## config.mk

```make
export PLATFORM = asap7
export DESIGN_NAME = seg_scan_ctrl
export DESIGN_NICKNAME = d
export VERILOG_FILES = /design/src/rtl/seg_pkg.sv /design/src/rtl/bcd_to_seg7.sv /design/src/rtl/seg_scan_ctrl.sv
export SDC_FILE = /design/constraint.sdc
export NUM_CORES = 1
export LEC_CHECK = 0
export ABC_CLOCK_PERIOD_IN_PS = 825
export BUFFER_PORTS_ARGS = -buffer_cell BUFx2_ASAP7_75t_R
export CORE_UTILIZATION = 34
export CORNER = BC
export DETAILED_ROUTE_END_ITERATION = 10
export PLACE_DENSITY = 0.51
export SETUP_SLACK_MARGIN = 20.0
export SLEW_MARGIN = 40
export SYNTH_ARGS = -nofsm -noshare
export SYNTH_HDL_FRONTEND = slang
export SYNTH_SLANG_ARGS = --single-unit
```

## constraint.sdc

```tcl
# times in ps, capacitances in fF
create_clock -name clk -period 825 [get_ports clk]
set_input_delay 82.5 -clock clk [delete_from_list [all_inputs] [get_ports clk]]
set_output_delay 82.5 -clock clk [all_outputs]
set_load 0.5 [all_outputs]
```

## src/rtl/seg_pkg.sv

```systemverilog
`default_nettype none
// ============================================================================
//  Module   : seg_pkg
//  Brief    : Shared types and constants for the 4-digit 7-segment scanner.
//  Revision : 1.0
// ============================================================================
package seg_pkg;

    typedef enum logic [1:0] {
        IDLE  = 2'd0,
        SHOW  = 2'd1,
        BLANK = 2'd2
    } state_t;

    localparam logic [6:0] SEG_BLANK = 7'h7F;
    localparam logic [6:0] SEG_DASH  = 7'b0111111;
    localparam logic [3:0] c_an_off  = 4'b1111;

    // Digit idx is a leading zero when it and every digit above it are zero.
    function automatic logic is_leading_zero(input logic [15:0] val, input logic [1:0] idx);
        logic r;
        case (idx)
            2'd1:    r = (val[15:4]  == 12'h000);
            2'd2:    r = (val[15:8]  == 8'h00);
            2'd3:    r = (val[15:12] == 4'h0);
            default: r = 1'b0;
        endcase
        return r;
    endfunction

endpackage
`default_nettype wire

```

## src/rtl/bcd_to_seg7.sv

```systemverilog
`default_nettype none
// ============================================================================
//  Module   : bcd_to_seg7
//  Brief    : BCD nibble to active-low {g,f,e,d,c,b,a}; non-BCD shows a dash.
//  Revision : 1.0
// ============================================================================
module bcd_to_seg7
    import seg_pkg::*;
(
    input  logic [3:0] i_nibble,
    output logic [6:0] o_seg
);

    always_comb begin
        o_seg = SEG_DASH;
        case (i_nibble)
            4'd0:    o_seg = 7'b1000000;
            4'd1:    o_seg = 7'b1111001;
            4'd2:    o_seg = 7'b0100100;
            4'd3:    o_seg = 7'b0110000;
            4'd4:    o_seg = 7'b0011001;
            4'd5:    o_seg = 7'b0010010;
            4'd6:    o_seg = 7'b0000010;
            4'd7:    o_seg = 7'b1111000;
            4'd8:    o_seg = 7'b0000000;
            4'd9:    o_seg = 7'b0010000;
            default: o_seg = SEG_DASH;
        endcase
    end

endmodule
`default_nettype wire

```

## src/rtl/seg_scan_ctrl.sv

```systemverilog
`default_nettype none
// ============================================================================
//  Module   : seg_scan_ctrl
//  Brief    : Multiplexed 4-digit 7-segment scanner with blanking and LZ suppression.
//  Revision : 1.0
// ============================================================================
module seg_scan_ctrl
    import seg_pkg::*;
#(
    parameter int BLANK_CYC   = 4,
    parameter int LZ_SUPPRESS = 1
) (
    input  logic        clk,
    input  logic        rst,
    input  logic        scan_tick,
    input  logic        en,
    input  logic [15:0] value,
    input  logic [3:0]  dp_in,
    output logic [3:0]  an,
    output logic [6:0]  seg,
    output logic        dp,
    output logic        frame_done
);

    localparam logic [7:0] c_blank_load = 8'(BLANK_CYC - 1);

    state_t      r_state, w_state_nxt;
    logic [1:0]  r_idx,   w_idx_nxt;
    logic [7:0]  r_bcnt,  w_bcnt_nxt;
    logic [15:0] r_val,   w_val_nxt;
    logic [3:0]  r_dpm,   w_dpm_nxt;
    logic [3:0]  r_an,    w_an_nxt;
    logic [6:0]  r_seg,   w_seg_nxt;
    logic        r_dp,    w_dp_nxt;
    logic        w_fd;
    logic [3:0]  w_nib;
    logic [6:0]  w_dec;

    always_ff @(posedge clk) begin
        if (rst) begin
            r_state <= IDLE;
            r_idx   <= 2'd0;
            r_bcnt  <= 8'd0;
            r_val   <= 16'h0000;
            r_dpm   <= 4'h0;
            r_an    <= c_an_off;
            r_seg   <= SEG_BLANK;
            r_dp    <= 1'b1;
        end else begin
            r_state <= w_state_nxt;
            r_idx   <= w_idx_nxt;
            r_bcnt  <= w_bcnt_nxt;
            r_val   <= w_val_nxt;
            r_dpm   <= w_dpm_nxt;
            r_an    <= w_an_nxt;
            r_seg   <= w_seg_nxt;
            r_dp    <= w_dp_nxt;
        end
    end

    always_comb begin
        w_state_nxt = r_state;
        w_idx_nxt   = r_idx;
        w_bcnt_nxt  = r_bcnt;
        w_val_nxt   = r_val;
        w_dpm_nxt   = r_dpm;
        w_fd        = 1'b0;
        if (!en) begin
            w_state_nxt = IDLE;
            w_idx_nxt   = 2'd0;
            w_bcnt_nxt  = 8'd0;
        end else begin
            case (r_state)
                IDLE: begin
                    w_state_nxt = SHOW;
                    w_idx_nxt   = 2'd0;
                    w_val_nxt   = value;
                    w_dpm_nxt   = dp_in;
                end
                SHOW: begin
                    if (scan_tick) begin
                        w_state_nxt = BLANK;
                        w_bcnt_nxt  = c_blank_load;
                        w_fd        = (r_idx == 2'd3);
                    end
                end
                BLANK: begin
                    if (r_bcnt == 8'd0) begin
                        w_state_nxt = SHOW;
                        w_idx_nxt   = r_idx + 2'd1;
                        // Frame boundary: new value is only sampled on the 3->0 wrap.
                        if (r_idx == 2'd3) begin
                            w_val_nxt = value;
                            w_dpm_nxt = dp_in;
                        end
                    end else begin
                        w_bcnt_nxt = r_bcnt - 8'd1;
                    end
                end
                default: w_state_nxt = IDLE;
            endcase
        end
    end

    // Outputs are registered from next-state values so they track the state edge exactly.
    always_comb begin
        case (w_idx_nxt)
            2'd0:    w_nib = w_val_nxt[3:0];
            2'd1:    w_nib = w_val_nxt[7:4];
            2'd2:    w_nib = w_val_nxt[11:8];
            default: w_nib = w_val_nxt[15:12];
        endcase
    end

    bcd_to_seg7 u_dec (
        .i_nibble (w_nib),
        .o_seg    (w_dec)
    );

    always_comb begin
        w_an_nxt  = c_an_off;
        w_seg_nxt = SEG_BLANK;
        w_dp_nxt  = 1'b1;
        if (w_state_nxt == SHOW) begin
            w_an_nxt  = ~(4'b0001 << w_idx_nxt);
            w_seg_nxt = ((LZ_SUPPRESS != 0) && is_leading_zero(w_val_nxt, w_idx_nxt))
                        ? SEG_BLANK : w_dec;
            w_dp_nxt  = ~w_dpm_nxt[w_idx_nxt];
        end
    end

    assign an         = r_an;
    assign seg        = r_seg;
    assign dp         = r_dp;
    assign frame_done = w_fd & ~rst;

endmodule
`default_nettype wire

```

======== Word-level counts from Yosys, hierarchy flattened ========
Memory sizes are Yosys's and may differ from the RTL's. A register that Yosys moved wholly into a read port is not among the register bits.
Cells that the tools add are included.
operators by class
  add/sub/neg operators ................... 2
  magnitude comparators ................... 1
  eq/ne operators ......................... 9
  shift operators ......................... 1
  mux-type cells .......................... 26
  bitwise gates (word level) .............. 6
  reductions and logical operators ........ 11
operators by type and width
  cell                                                                   number
  16-bit 2-to-1 mux                                                      3
  16-bit one-hot mux with 2 select lines                                 1
  8-bit logical NOT                                                      2
  8-bit 2-to-1 mux                                                       2
  8-bit one-hot mux with 2 select lines                                  1
  12-bit logical NOT                                                     1
  4-bit 2-to-1 mux                                                       3
  4-bit one-hot mux with 3 select lines                                  1
  2-bit 2-to-1 mux                                                       5
  2-bit equality test, second input constant                             4
  4-bit one-hot mux with 2 select lines                                  1
  8-bit by 1-bit subtractor with 8-bit output, second input constant     1
  2-bit by 1-bit equality test with 1-bit output, second input constant  3
  2-bit one-hot mux with 3 select lines                                  1
  1-bit 2-to-1 mux                                                       5
  2-bit logical NOT                                                      2
  4-bit logical NOT                                                      1
  2-bit != test, second input constant                                   2
  1-bit NOT                                                              4
  4-bit NOT                                                              1
  2-bit one-hot mux with 2 select lines                                  1
  2-bit OR reduction                                                     2
  1-bit by 2-bit << shifter with 4-bit output, first input constant      1
  2-bit by 3-bit < comparator with 1-bit output, second input constant   1
  7 further kinds                                                        7
word-level totals
  register bits after elaboration ......... 37
  bits in read-only memories .............. 112
  input bits .............................. 24
  output and inout port bits .............. 13
  memories kept ........................... 1
memories
  memory            depth  width  read ports  clocked after Yosys merged registers in  write ports  RTL line           RTL
  (name not given)  16     7      1           1                                        0            bcd_to_seg7.sv:16  case (i_nibble)

======== Longest topological paths before layout ========
Gate-level depths: netlist of run 1.
  depth after elaboration ................. 9
  depth in mapped cells ................... 10

======== Cells and area by module ========
Synthesis of run 1 repeated with hierarchy kept, for this count alone.
second synthesis, totals
  cells, all modules ...................... 298
  area total of the unflattened synthesis .. 37.208 sq um
modules (own cells, without submodules)
  module         instances  cells each  area each (sq um)  sequential area each (sq um)
  seg_scan_ctrl  1          275         35.094             12.830
  bcd_to_seg7    1          23          2.114              0.000

======== Worst setup path after synthesis of run 1 ========
OpenSTA, ideal clock, no wires.
  kind .................................... input port to flip-flop
  start point ............................. in en
  end point ............................... reg r_seg[3], in the netlist seg[3]
  setup time .............................. 10.3 ps
  data arrival time ....................... 280.5 ps
  slack ................................... 534.2 ps
  cell stages on the path ................. 10
  buffers on the path ..................... 2
  path through ............................ AND2x2 > BUFx2 > BUFx2 > AND3x1 > AOI21x1 > NAND2x1 > AO211x2 > NAND2x2 > OA211x2 > OR4x1
between the ends
  cells in the longest elaborated chain, start to end .. 5
  elaborated cells between the ends (all ways) .. 16
  those cells by class .................... eq/ne (4); mux (6); bitwise (1); reduce/logical (5)
ends and longest elaborated chain
  item                                                          RTL line              RTL
  start, declared                                               seg_scan_ctrl.sv:16   input logic en,
  16-bit 2-to-1 mux / 2-bit 2-to-1 mux (equally long branches)  seg_scan_ctrl.sv:68   if (!en) begin
  12-bit logical NOT (tied with other cells)                    seg_pkg.sv:23         2'd1: r = (val[15:4] == 12'h000);
  1-bit one-hot mux with 3 select lines                         seg_pkg.sv:22         case (idx)
  1-bit 2-to-1 mux                                              seg_scan_ctrl.sv:124  if (w_state_nxt == SHOW) begin
  3-bit OR reduction (no line)                                  -
  end, declared                                                 seg_scan_ctrl.sv:33   logic [6:0] r_seg, w_seg_nxt;
Several ways; a longest one is shown, not always the timed one. The select of a mux whose other input is x is not followed.
A chain may end at the register's enable or synchronous reset.

======== Final worst setup path of run 1 ========
  start point ............................. reg r_bcnt[0]
  end point ............................... reg r_seg[3], in the netlist seg[3]
between the ends
  cells in the longest elaborated chain, start to end .. 8
  elaborated cells between the ends (all ways) .. 23
  those cells by class .................... eq/ne (4); mux (12); bitwise (1); reduce/logical (6)
ends and longest elaborated chain
  item                                                                                                    RTL line              RTL
  start, declared                                                                                         seg_scan_ctrl.sv:29   logic [7:0] r_bcnt, w_bcnt_nxt;
  start signal, assigned                                                                                  seg_scan_ctrl.sv:52   r_bcnt <= w_bcnt_nxt;
  8-bit logical NOT (*)                                                                                   seg_scan_ctrl.sv:88   if (r_bcnt == 8'd0) begin
  16-bit 2-to-1 mux / 2-bit 2-to-1 mux (equally long branches)                                            seg_scan_ctrl.sv:88
  16-bit one-hot mux with 2 select lines / 2-bit one-hot mux with 2 select lines (equally long branches)  seg_scan_ctrl.sv:73   case (r_state)
  16-bit 2-to-1 mux / 2-bit 2-to-1 mux (equally long branches)                                            seg_scan_ctrl.sv:68
  12-bit logical NOT (tied with other cells)                                                              seg_pkg.sv:23
  1-bit one-hot mux with 3 select lines                                                                   seg_pkg.sv:22
  1-bit 2-to-1 mux                                                                                        seg_scan_ctrl.sv:124
  3-bit OR reduction (no line)                                                                            -
Every way passes the cells marked *; elsewhere a longest branch is shown, timed or not. The select of a mux whose other input is x is not followed.

==> metrics, run 1 <==
status=finished, final reports clean; hold_ws=roughly 44 ps; number of global-route vias before repair=around 2900; Final Max Tran Viols=0; Syn Nets=361; Setup violations, final=0; H-Tree Level Count=2; WS Path Type=register to register; Tmin final=360 ps; clk sink count=44; placed cells=433; Worst EP required=867 ps; M4 GRT Util=1.90%; I/O Buffers=36; proportion of layout cells with a drive suffix above 1=30.0%; drt initial violations=59; Die H=approximately 13 um; first-pass GRT wire length=around 1300 um; CP Capture Type=register; GP Congestion=about 0.54; Max Cap Viol=0; Slew headroom=48.1%; post-cts resize count=0; later-pin clock latency in the skew report=42 ps; clock skew=2.49 ps; synthesis-to-layout area growth=9.78%; static leakage=27.4 nW; Avg WL per Cell=1.87 um; Internal=0.130 mW; total power=0.180 mW; final hold vios=0; cts bufs inserted=5; Syn Inst Count=between 300 and 400; most used routing layer in global routing=M2; part of the power in registers=approximately half; Max Clk Rate=approximately 2800 MHz; final worst-path cycle share=between 40% and 50%; setup_tns=0 ps; FF+latch count, synth=44; Initial DRT Pass Iterations=4; global route total overflow=0; NetSw=0.0506 mW; number of synthesis warnings=1; Worst EP arrival=403 ps; Clock Tree Buf Depth=2; commonest cells after routing, fill and taps aside=50 x INVx1, 44 x DFFHQNx1, 37 x BUFx2; Routed WL=approximately 820 um; ANT cells=0; most common cell after layout, fill and taps aside=INVx1; ANT nets after route=0; sw frac=28.1%; DRC=0; multi-input logic area=roughly 25 sq um; GR Util All Layers=between 6 and 7%; CTS clk-pin slew, worst paths=18 ps; Die Wd=13.0 um; Cell Pwr Density=slightly below 4000 mW/mm^2; core outline area=around 120 sq um; Die ar.=~170 sq um; Post-CTS Repair Setup Buffers=0; RSZ-0062 raised after global routing=no; combinational share of power=23.5%; via count=around 3000; HP Class=register to register; Syn Std Cell Area=between 40 and 50 sq um; GR Util M2=between 10 and 15%; register area=~13 sq um; M3 GRT Util=12.4%; Post-Syn Area per Cell=0.123 sq um; DP Wirelength=between 600 and 700 um; register area share after synthesis=31.0%; largest net degree at the start of global routing=30; synth unique cells=41; Final nets=384; Initial Utilization=35.0%; CTS hold repair buffers=0; TritonCTS clock tree=done; post-DR vias/cell=between 6 and 7; Tightest Pin Transition=between 150 and 200 ps; CP max FO=16; Rows=40; Clock power frac=between 20% and 30%; I/O pin total=37; fill cell count=617; Non-Filler Instances=440; Peak VDD IR=1.30 mV; Setup crit start kind=register; CTS Root Cell=BUFx4
-- per-stage QoR --
step | setup slack [ps] | util (%) | cell area, sq um
after global routing | 451 | 38.4 | 45.5
final | 465 | 38.4 | 45.5
after detailed placement | 444 | 37.7 | 44.7
after global placement | 446 | 37.7 | 44.7
after floorplan | 534 | - | 41.4
after CTS | 463 | 38.4 | 45.5
-- metal layers --
layer | vias to the layer above | wire (um)
M7 | - | 0
M6 | 0 | 0
M5 | 0 | 16
M4 | 23 | 54
M3 | 114 | 406
M2 | 1621 | 345
M1 | 1224 | -
-- worst max-delay path, cell delays in order (launching register included) --
cell      delay [ps]
DFFHQNx1          52
AND4x1            77
AND2x2            41
AO221x1           53
AND2x4            27
AOI211x1          25
OR4x1             32
AO21x2            23
OR4x1             24
-- worst paths after layout --
kind	from	endpoint	slack [ps]	cells past startpoint
setup / recovery	r_bcnt[0]	seg[3]	465	8
setup reg to reg	r_bcnt[0]	seg[3]	465	8
hold / removal	r_bcnt[7]	r_bcnt[7]	44	2
hold reg to reg	r_bcnt[7]	r_bcnt[7]	44	2
-- kinds of logic (layout without fill, tap and decap cells) --
group	after synthesis	in the layout	share of synthesized area (%)
AOI/OAI and AO/OA	101	101	31.5
xor gates and xnor gates	1	1	0.387
buffers and inverters	70	93	9.43
DFF	44	44	31.0
and+or+nand+nor	121	121	27.7
-- state kept, by name (all words and copies together) (netlist names) --
name	cells
an	4
dp	1
r_bcnt	8
r_dpm	4
r_idx	2
r_state	2
r_val	16
seg	7
-- power by group through the flow --
stage	Clock [mW]	Sequential, mW	Combinational (mW)
after floorplan	0	0.0905	0.0365
after detailed placement	0	0.0914	0.0424
after global placement	0	0.0914	0.0423
after global routing	0.0533	0.0885	0.0445
after CTS	0.0508	0.0884	0.0425
final	0.0495	0.0884	0.0422
-- final cells by class --
class	count	share of cell area [%]
clock buffer	7	1.80
multi-input combinational	223	54.3
inverter	50	4.81
timing repair buffer	36	5.77
tap	80	5.13
sequential	44	28.2
-- synthesized netlist by cell type (all sizes together) --
library cell  instances  area [sq um]
OR2                   5         0.525
AOI211               11          1.92
OA211                 6         0.700
AOI21                19          2.22
AND4                  9         0.933
INV                  50          2.19
AND5                  1         0.117
AO21                 20          1.76
AO32                  9          1.05
AO22                  2         0.262
OA31                  1         0.219
OR5                   2         0.233
NOR2                 12          1.11
AO211                 3         0.700
NAND3                 1         0.160
OAI21                 3         0.350
AO222                 1         0.175
AO221                 2         0.306
DFFHQN               44          12.8
NAND2                19          1.84
AND2                 25          2.25
AOI22                 7          1.02
OAI22                 2         0.292
XNOR2                 1         0.160
BUF                  20          1.72
AND3                 36          3.27
OA21                 11          1.12
OR4                   2         0.204
AO31                  4         0.933
OR3                   8         0.700
NOR3                  1         0.160
Power figures use the tool's default switching activity.
==> run 2: changes to the inputs <==
--- a/config.mk
+++ b/config.mk
@@ -5,7 +5,8 @@
 export SDC_FILE = /design/constraint.sdc
 export NUM_CORES = 1
 export LEC_CHECK = 0
-export ABC_CLOCK_PERIOD_IN_PS = 825
+export ABC_AREA = 1
+export ABC_CLOCK_PERIOD_IN_PS = 344
 export BUFFER_PORTS_ARGS = -buffer_cell BUFx2_ASAP7_75t_R
 export CORE_UTILIZATION = 34
 export CORNER = BC
==> constraint.sdc (replaced) <==
# times in ps, capacitances in fF
create_clock -name clk -period 344 [get_ports clk]
set_input_delay 34.4 -clock clk [delete_from_list [all_inputs] [get_ports clk]]
set_output_delay 34.4 -clock clk [all_outputs]
set_load 0.5 [all_outputs]
==> run 2 against run 1 <==
Against the previous run:
- clock skew up 0.42 ps
- non-clock buffer count rose by 3
- final cell count up 8.6%
- cell area is 4.9% higher
- synthesized area up 2.7%
- routed wire length is 6.1% lower
- clock power grew to 2.5 times the previous value
- first-iteration DRC count shrank 15%
- sequential power is 140% higher
- register-to-register slack worse by 420 ps
- critical path type unchanged
- largest cell class unchanged
==> metrics, run 2 <==
core outline area=123 sq um; Rows=about 40; Routed WL=772 um; global route total overflow=0; static leakage=29.4 nW; RSZ-0062 raised after global routing=no; combinational share of power=24.0%; GR Util M2=13.5%; part of the power in registers=47.4%; ANT nets after route=0; ANT cells=0; proportion of layout cells with a drive suffix above 1=26.8%; Crit path max-delay family=simple AND/OR/NAND/NOR gates; max reg flops=16; post-DR vias/cell=5.66; Yosys top cell area share=30.2%; Clock Tree Buf Depth=2; Max Clk Rate=3320 MHz; later-pin clock latency in the skew report=44 ps; min-delay src=value[5]; I/O Buffers=36; Worst EP required=378 ps; Tmin final=around 300 ps; sw frac=30.8%; final worst-path cycle share=87.7%; critical-path cell list=NAND2x2, NOR2x2, NAND2x2, OAI21x1, BUFx3, AO21x1, NAND2x1, NAND2x1, NAND2x1, INVx2, NAND2x2, NOR2x2, OR3x1, NAND2x1; I/O pin total=37; synth unique cells=29; Post-CTS Repair Setup Buffers=0; WS Path Type=register to register; synthesis-to-layout area growth=12.2%; FF+latch count, synth=44; Tightest Pin Transition=91.8 ps; Peak VDD IR=3.62 mV; worst r2r dst=seg[1]; cts bufs inserted=5; Final Max Tran Viols=0; most used routing layer in global routing=M2; Max Cap Viol=0; largest net degree at the start of global routing=20; M4 GRT Util=roughly 1.9%; top post-synthesis cells by count=63 x NAND2x1, 50 x NOR2x1, 49 x INVx1, 44 x DFFHQNx1, 26 x AND2x2; GR Util All Layers=under 10%; CP peak stage delay=53 ps; first-pass GRT wire length=about 1300 um; CTS Root Cell=BUFx4; clock skew=2.91 ps; Initial Utilization=34.5%; Top cell by count, worst path=NAND2x1; via count=2705; Worst EP arrival=336 ps; slowest CP cell=DFFHQNx1; Cell Pwr Density=9240 mW/mm^2; placed cells=470; worst-case reg-to-reg path depth=14; Post-Syn Area per Cell=~0.12 sq um; Syn Inst Count=359; Clock power frac=approximately 29%; total power=~0.44 mW; status=finished, final reports clean; final hold vios=0; number of global-route vias before repair=2669; Non-Filler Instances=478; most common cell after layout, fill and taps aside=NAND2x1; fill cell count=~650; Synth Flop Type=DFFHQNx1; H-Tree Level Count=2; Setup violations, final=0; Worst Hold Endpoint=r_val[5]; leading area contributor after synthesis=DFFHQNx1; Die ar.=174 sq um; Synth area leaders=DFFHQNx1 30%, NAND2x1 13%, NOR2x1 10%, AOI21x1 6.0%, NAND3x1 5.7%; Slew headroom=between 70% and 80%; post-cts resize count=0; Syn Std Cell Area=42.5 sq um; CP max FO=19; Avg WL per Cell=about 1.6 um; HP Class=input pin to register; setup_tns=0 ps; number of synthesis warnings=1; TritonCTS clock tree=done; CP bufs+invs=2; Synth async-reset ratio=0%; clk sink count=44; register area share after synthesis=between 30% and 40%; CTS hold repair buffers=0; M3 GRT Util=a little over a tenth; Internal=0.305 mW; GP Congestion=0.538; R2R setup slack=42 ps; DRC=0; CTS clk-pin slew, worst paths=roughly 20 ps; NetSw=0.136 mW; reg-to-reg startpoint=r_bcnt[1]; DP Wirelength=623 um; Syn Nets=383; CP Capture Type=register; drt initial violations=50; Final nets=~420; Die H=between 10 and 15 um; Largest Register=r_val; hold depth=3; most frequent cell after synthesis=NAND2x1; commonest cells after routing, fill and taps aside=63 x NAND2x1, 50 x NOR2x1, 49 x INVx1; Setup crit start kind=register; Die Wd=between 10 and 15 um; Initial DRT Pass Iterations=3
[run 2: worst max-delay path by stage]
stage | start | to | slack (ps) | cells past startpoint
2_1_floorplan | r_bcnt[1] | seg[1] | 74 | 14
3_3_place_gp | r_bcnt[1] | seg[1] | 48 | 14
3_5_place_dp | r_bcnt[1] | seg[1] | 42 | 14
4_1_cts | r_bcnt[1] | seg[1] | 41 | 14
5_1_grt | r_bcnt[1] | seg[1] | 28 | 14
6_report | r_bcnt[1] | seg[1] | 42 | 14
[run 2: metal layers]
layer | up-vias | part of all wire (%) | wire [um]
M7 | - | 0 | 0
M6 | 0 | 0 | 0
M5 | 0 | 3.4 | 26
M4 | 23 | 4.3 | 33
M3 | 62 | 45 | 349
M2 | 1429 | 47 | 362
M1 | 1191 | - | -
[run 2: area by class of cell]
cell class	instances	area [sq um]	share of cell area [%]
clock inverter	1	0.0729	0.153
inverter	54	2.48	5.19
tap	82	2.39	5.01
clock buffer	7	0.816	1.71
sequential	44	12.8	26.9
timing repair buffer	39	2.89	6.05
multi-input combinational	251	26.2	55.0
[run 2: kinds of logic after synthesis]
| logic type | synth area share (%) |
|---|---|
| xor gates and xnor gates | 0.377 |
| DFF | 30.2 |
| AOI/OAI and AO/OA | 18.1 |
| and+or+nand+nor | 43.2 |
| buffers and inverters | 8.16 |
[run 2: per-stage QoR]
stage / hold WS, ps / worst slack [ps] / util (%) / cell area [sq um]
2_1_floorplan: 30.8 / 74.2 / - / 42.5
6_report: 11.0 / 42.5 / 38.8 / 47.7
3_3_place_gp: 49.8 / 47.8 / 38.0 / 46.8
4_1_cts: 9.80 / 40.6 / 38.8 / 47.7
5_1_grt: 9.94 / 28.2 / 38.8 / 47.7
3_5_place_dp: 47.9 / 42.3 / 38.0 / 46.8
[run 2: worst reg2reg max path: stages (launching register included)]
cell	delay, ps
DFFHQNx1	53
NAND2x2	18
NOR2x2	17
NAND2x2	16
OAI21x1	14
BUFx3	35
AO21x1	28
NAND2x1	15
NAND2x1	10
NAND2x1	18
INVx2	10
NAND2x2	14
NOR2x2	15
OR3x1	23
NAND2x1	8
[run 2: power by group through the flow]
stage	Sequential (mW)	Clock [mW]	Combinational [mW]
detailed placement	0.216	0	0.107
CTS	0.209	0.130	0.107
finish	0.209	0.126	0.106
global route	0.209	0.136	0.112
global placement	0.216	0	0.107
floorplan	0.215	0	0.0916
==> run 3: changes to the inputs <==
--- a/config.mk
+++ b/config.mk
@@ -12,8 +12,9 @@
 export CORNER = BC
 export DETAILED_ROUTE_END_ITERATION = 10
 export PLACE_DENSITY = 0.51
+export REMOVE_ABC_BUFFERS = 1
 export SETUP_SLACK_MARGIN = 20.0
-export SLEW_MARGIN = 40
+export SLEW_MARGIN = 20
 export SYNTH_ARGS = -nofsm -noshare
 export SYNTH_HDL_FRONTEND = slang
 export SYNTH_SLANG_ARGS = --single-unit
==> run 3 against run 2 <==
Against the previous run:
- final cell count is 0.21% lower
- worst setup slack got worse by 8.7 ps
- critical path depth unchanged
- register-to-register slack got worse by 9 ps
- non-clock buffer count unchanged
- clock skew grew 0.38 ps
- maximum frequency down 2.8%
- sequential power about the same
- clock power increased by 28%
- die area stayed put
- combinational power is essentially flat
- largest power group unchanged
==> metrics, run 3 (same netlist as run 2, synthesis figures left out) <==
status=finished, final reports clean; H-Tree Level Count=2; CP peak stage delay=about 53 ps; ANT nets after route=0; GP Congestion=0.531; post-cts resize count=0; I/O Buffers=36; register area=12.8 sq um; HP Class=input pin to register; Setup violations, final=0; cts bufs inserted=5; Clock power frac=33.8%; final hold vios=0; critical-path cell list=NAND2x2, NOR2x2, NAND2x2, OAI21x1, BUFx6f, AO21x1, NAND2x1, NAND2x1, NAND2x1, INVx2, NAND2x2, NOR2x2, OR3x1, NAND2x1; Rows=41; number of global-route vias before repair=roughly 2800; via count=2751; Largest Register=r_val; ANT cells=0; most common cell after layout, fill and taps aside=NAND2x1; post-DR vias/cell=5.77; proportion of layout cells with a drive suffix above 1=a little over a quarter; CTS clk-pin slew, worst paths=around 21 ps; Internal=0.338 mW; Routed WL=791 um; Die ar.=between 150 and 200 sq um; Avg WL per Cell=1.66 um; min-delay src=value[5]; clk sink count=44; drt initial violations=38; Tightest Pin Transition=67.5 ps; DP Wirelength=641 um; part of the power in registers=43.8%; Peak VDD IR=3.61 mV; Worst EP arrival=345 ps; GR Util All Layers=under 10%; hold_ws=~12 ps; Worst EP required=between 300 and 400 ps; CTS hold repair buffers=0; core outline area=123 sq um; Die Wd=13.2 um; NetSw=0.138 mW; Max Clk Rate=3220 MHz; DRC=0; Critical Path Source=r_bcnt[1]; final worst-path cycle share=between 90% and 100%; Initial DRT Pass Iterations=2; largest net degree at the start of global routing=20; commonest cells after routing, fill and taps aside=63 x NAND2x1, 50 x NOR2x1, 49 x INVx1; Layout Utilization=39.0%; multi-input logic area=26.2 sq um; I/O pin total=37; CP max FO=15; static leakage=approximately 30 nW; Post-CTS Repair Setup Buffers=0; combinational share of power=22.4%; Max Cap Viol=0; sw frac=28.9%; CP Capture Type=register; Final nets=419; synthesis-to-layout area growth=13.0%; RSZ-0062 raised after global routing=no; Final Max Tran Viols=0; Top cell by count, worst path=NAND2x1; Clock Tree Buf Depth=2; Die H=13.2 um; fill cell count=636; Setup crit start kind=register; WS Path Type=register to register; Initial Utilization=34.5%; Slew headroom=78.9%; first-pass GRT wire length=about 1300 um; total power=0.476 mW; reg-to-reg startpoint=r_bcnt[1]; global route total overflow=0; TritonCTS clock tree=done; max reg flops=16; Cell Pwr Density=9900 mW/mm^2; Tmin final=310 ps; CTS Root Cell=BUFx4; later-pin clock latency in the skew report=44 ps; clock skew=3.29 ps; slowest CP cell=DFFHQNx1
[run 3: layout make-up]
class | count | share of cell area, %
multi-input combinational | 251 | 54.6
tap | 82 | 4.97
clock buffer | 7 | 2.46
sequential | 44 | 26.7
timing repair buffer | 39 | 6.13
inverter | 54 | 5.16
[run 3: layer usage]
layer  global-route usage [%]  up-vias  wire length, um
M1                          -     1190                -
M2                       13.4     1452              347
M3                       12.2       80              387
M4                       1.38       29               29
M5                       1.92        0               27
M6                          0        0                0
M7                          0        -                0
[run 3: power groups by stage]
stage / registers (mW) / clock network, mW / logic [mW]
floorplan: 0.217 / 0 / 0.0847
global placement: 0.216 / 0 / 0.107
detailed placement: 0.216 / 0 / 0.108
CTS: 0.209 / 0.163 / 0.108
global route: 0.209 / 0.168 / 0.112
finish: 0.208 / 0.161 / 0.107
[run 3: final timing paths]
kind | endpoint | slack, ps | depth (start not counted)
max | seg[1] | 34 | 14
min | r_val[5] | 12 | 3
max reg2reg | seg[1] | 34 | 14
min reg2reg | r_val[11] | 47 | 3
[run 3: metrics by stage]
stage          instance area [sq um]  setup slack, ps  setup TNS (ps)  cells
2_1_floorplan                   41.6            -7.73           -7.73    349
3_3_place_gp                    46.9             40.8               0    470
3_5_place_dp                    46.9             38.0               0    470
4_1_cts                         48.1             37.3               0    477
5_1_grt                         48.1             21.7               0    477
6_report                        48.1             33.8               0    477
[run 3: critical path, delay by kind of cell, from the launching register on]
family / cells / cell delay [ps]
simple gates: 10 / 154
flops: 1 / 53
compound gates: 2 / 47
buf+inv: 2 / 37
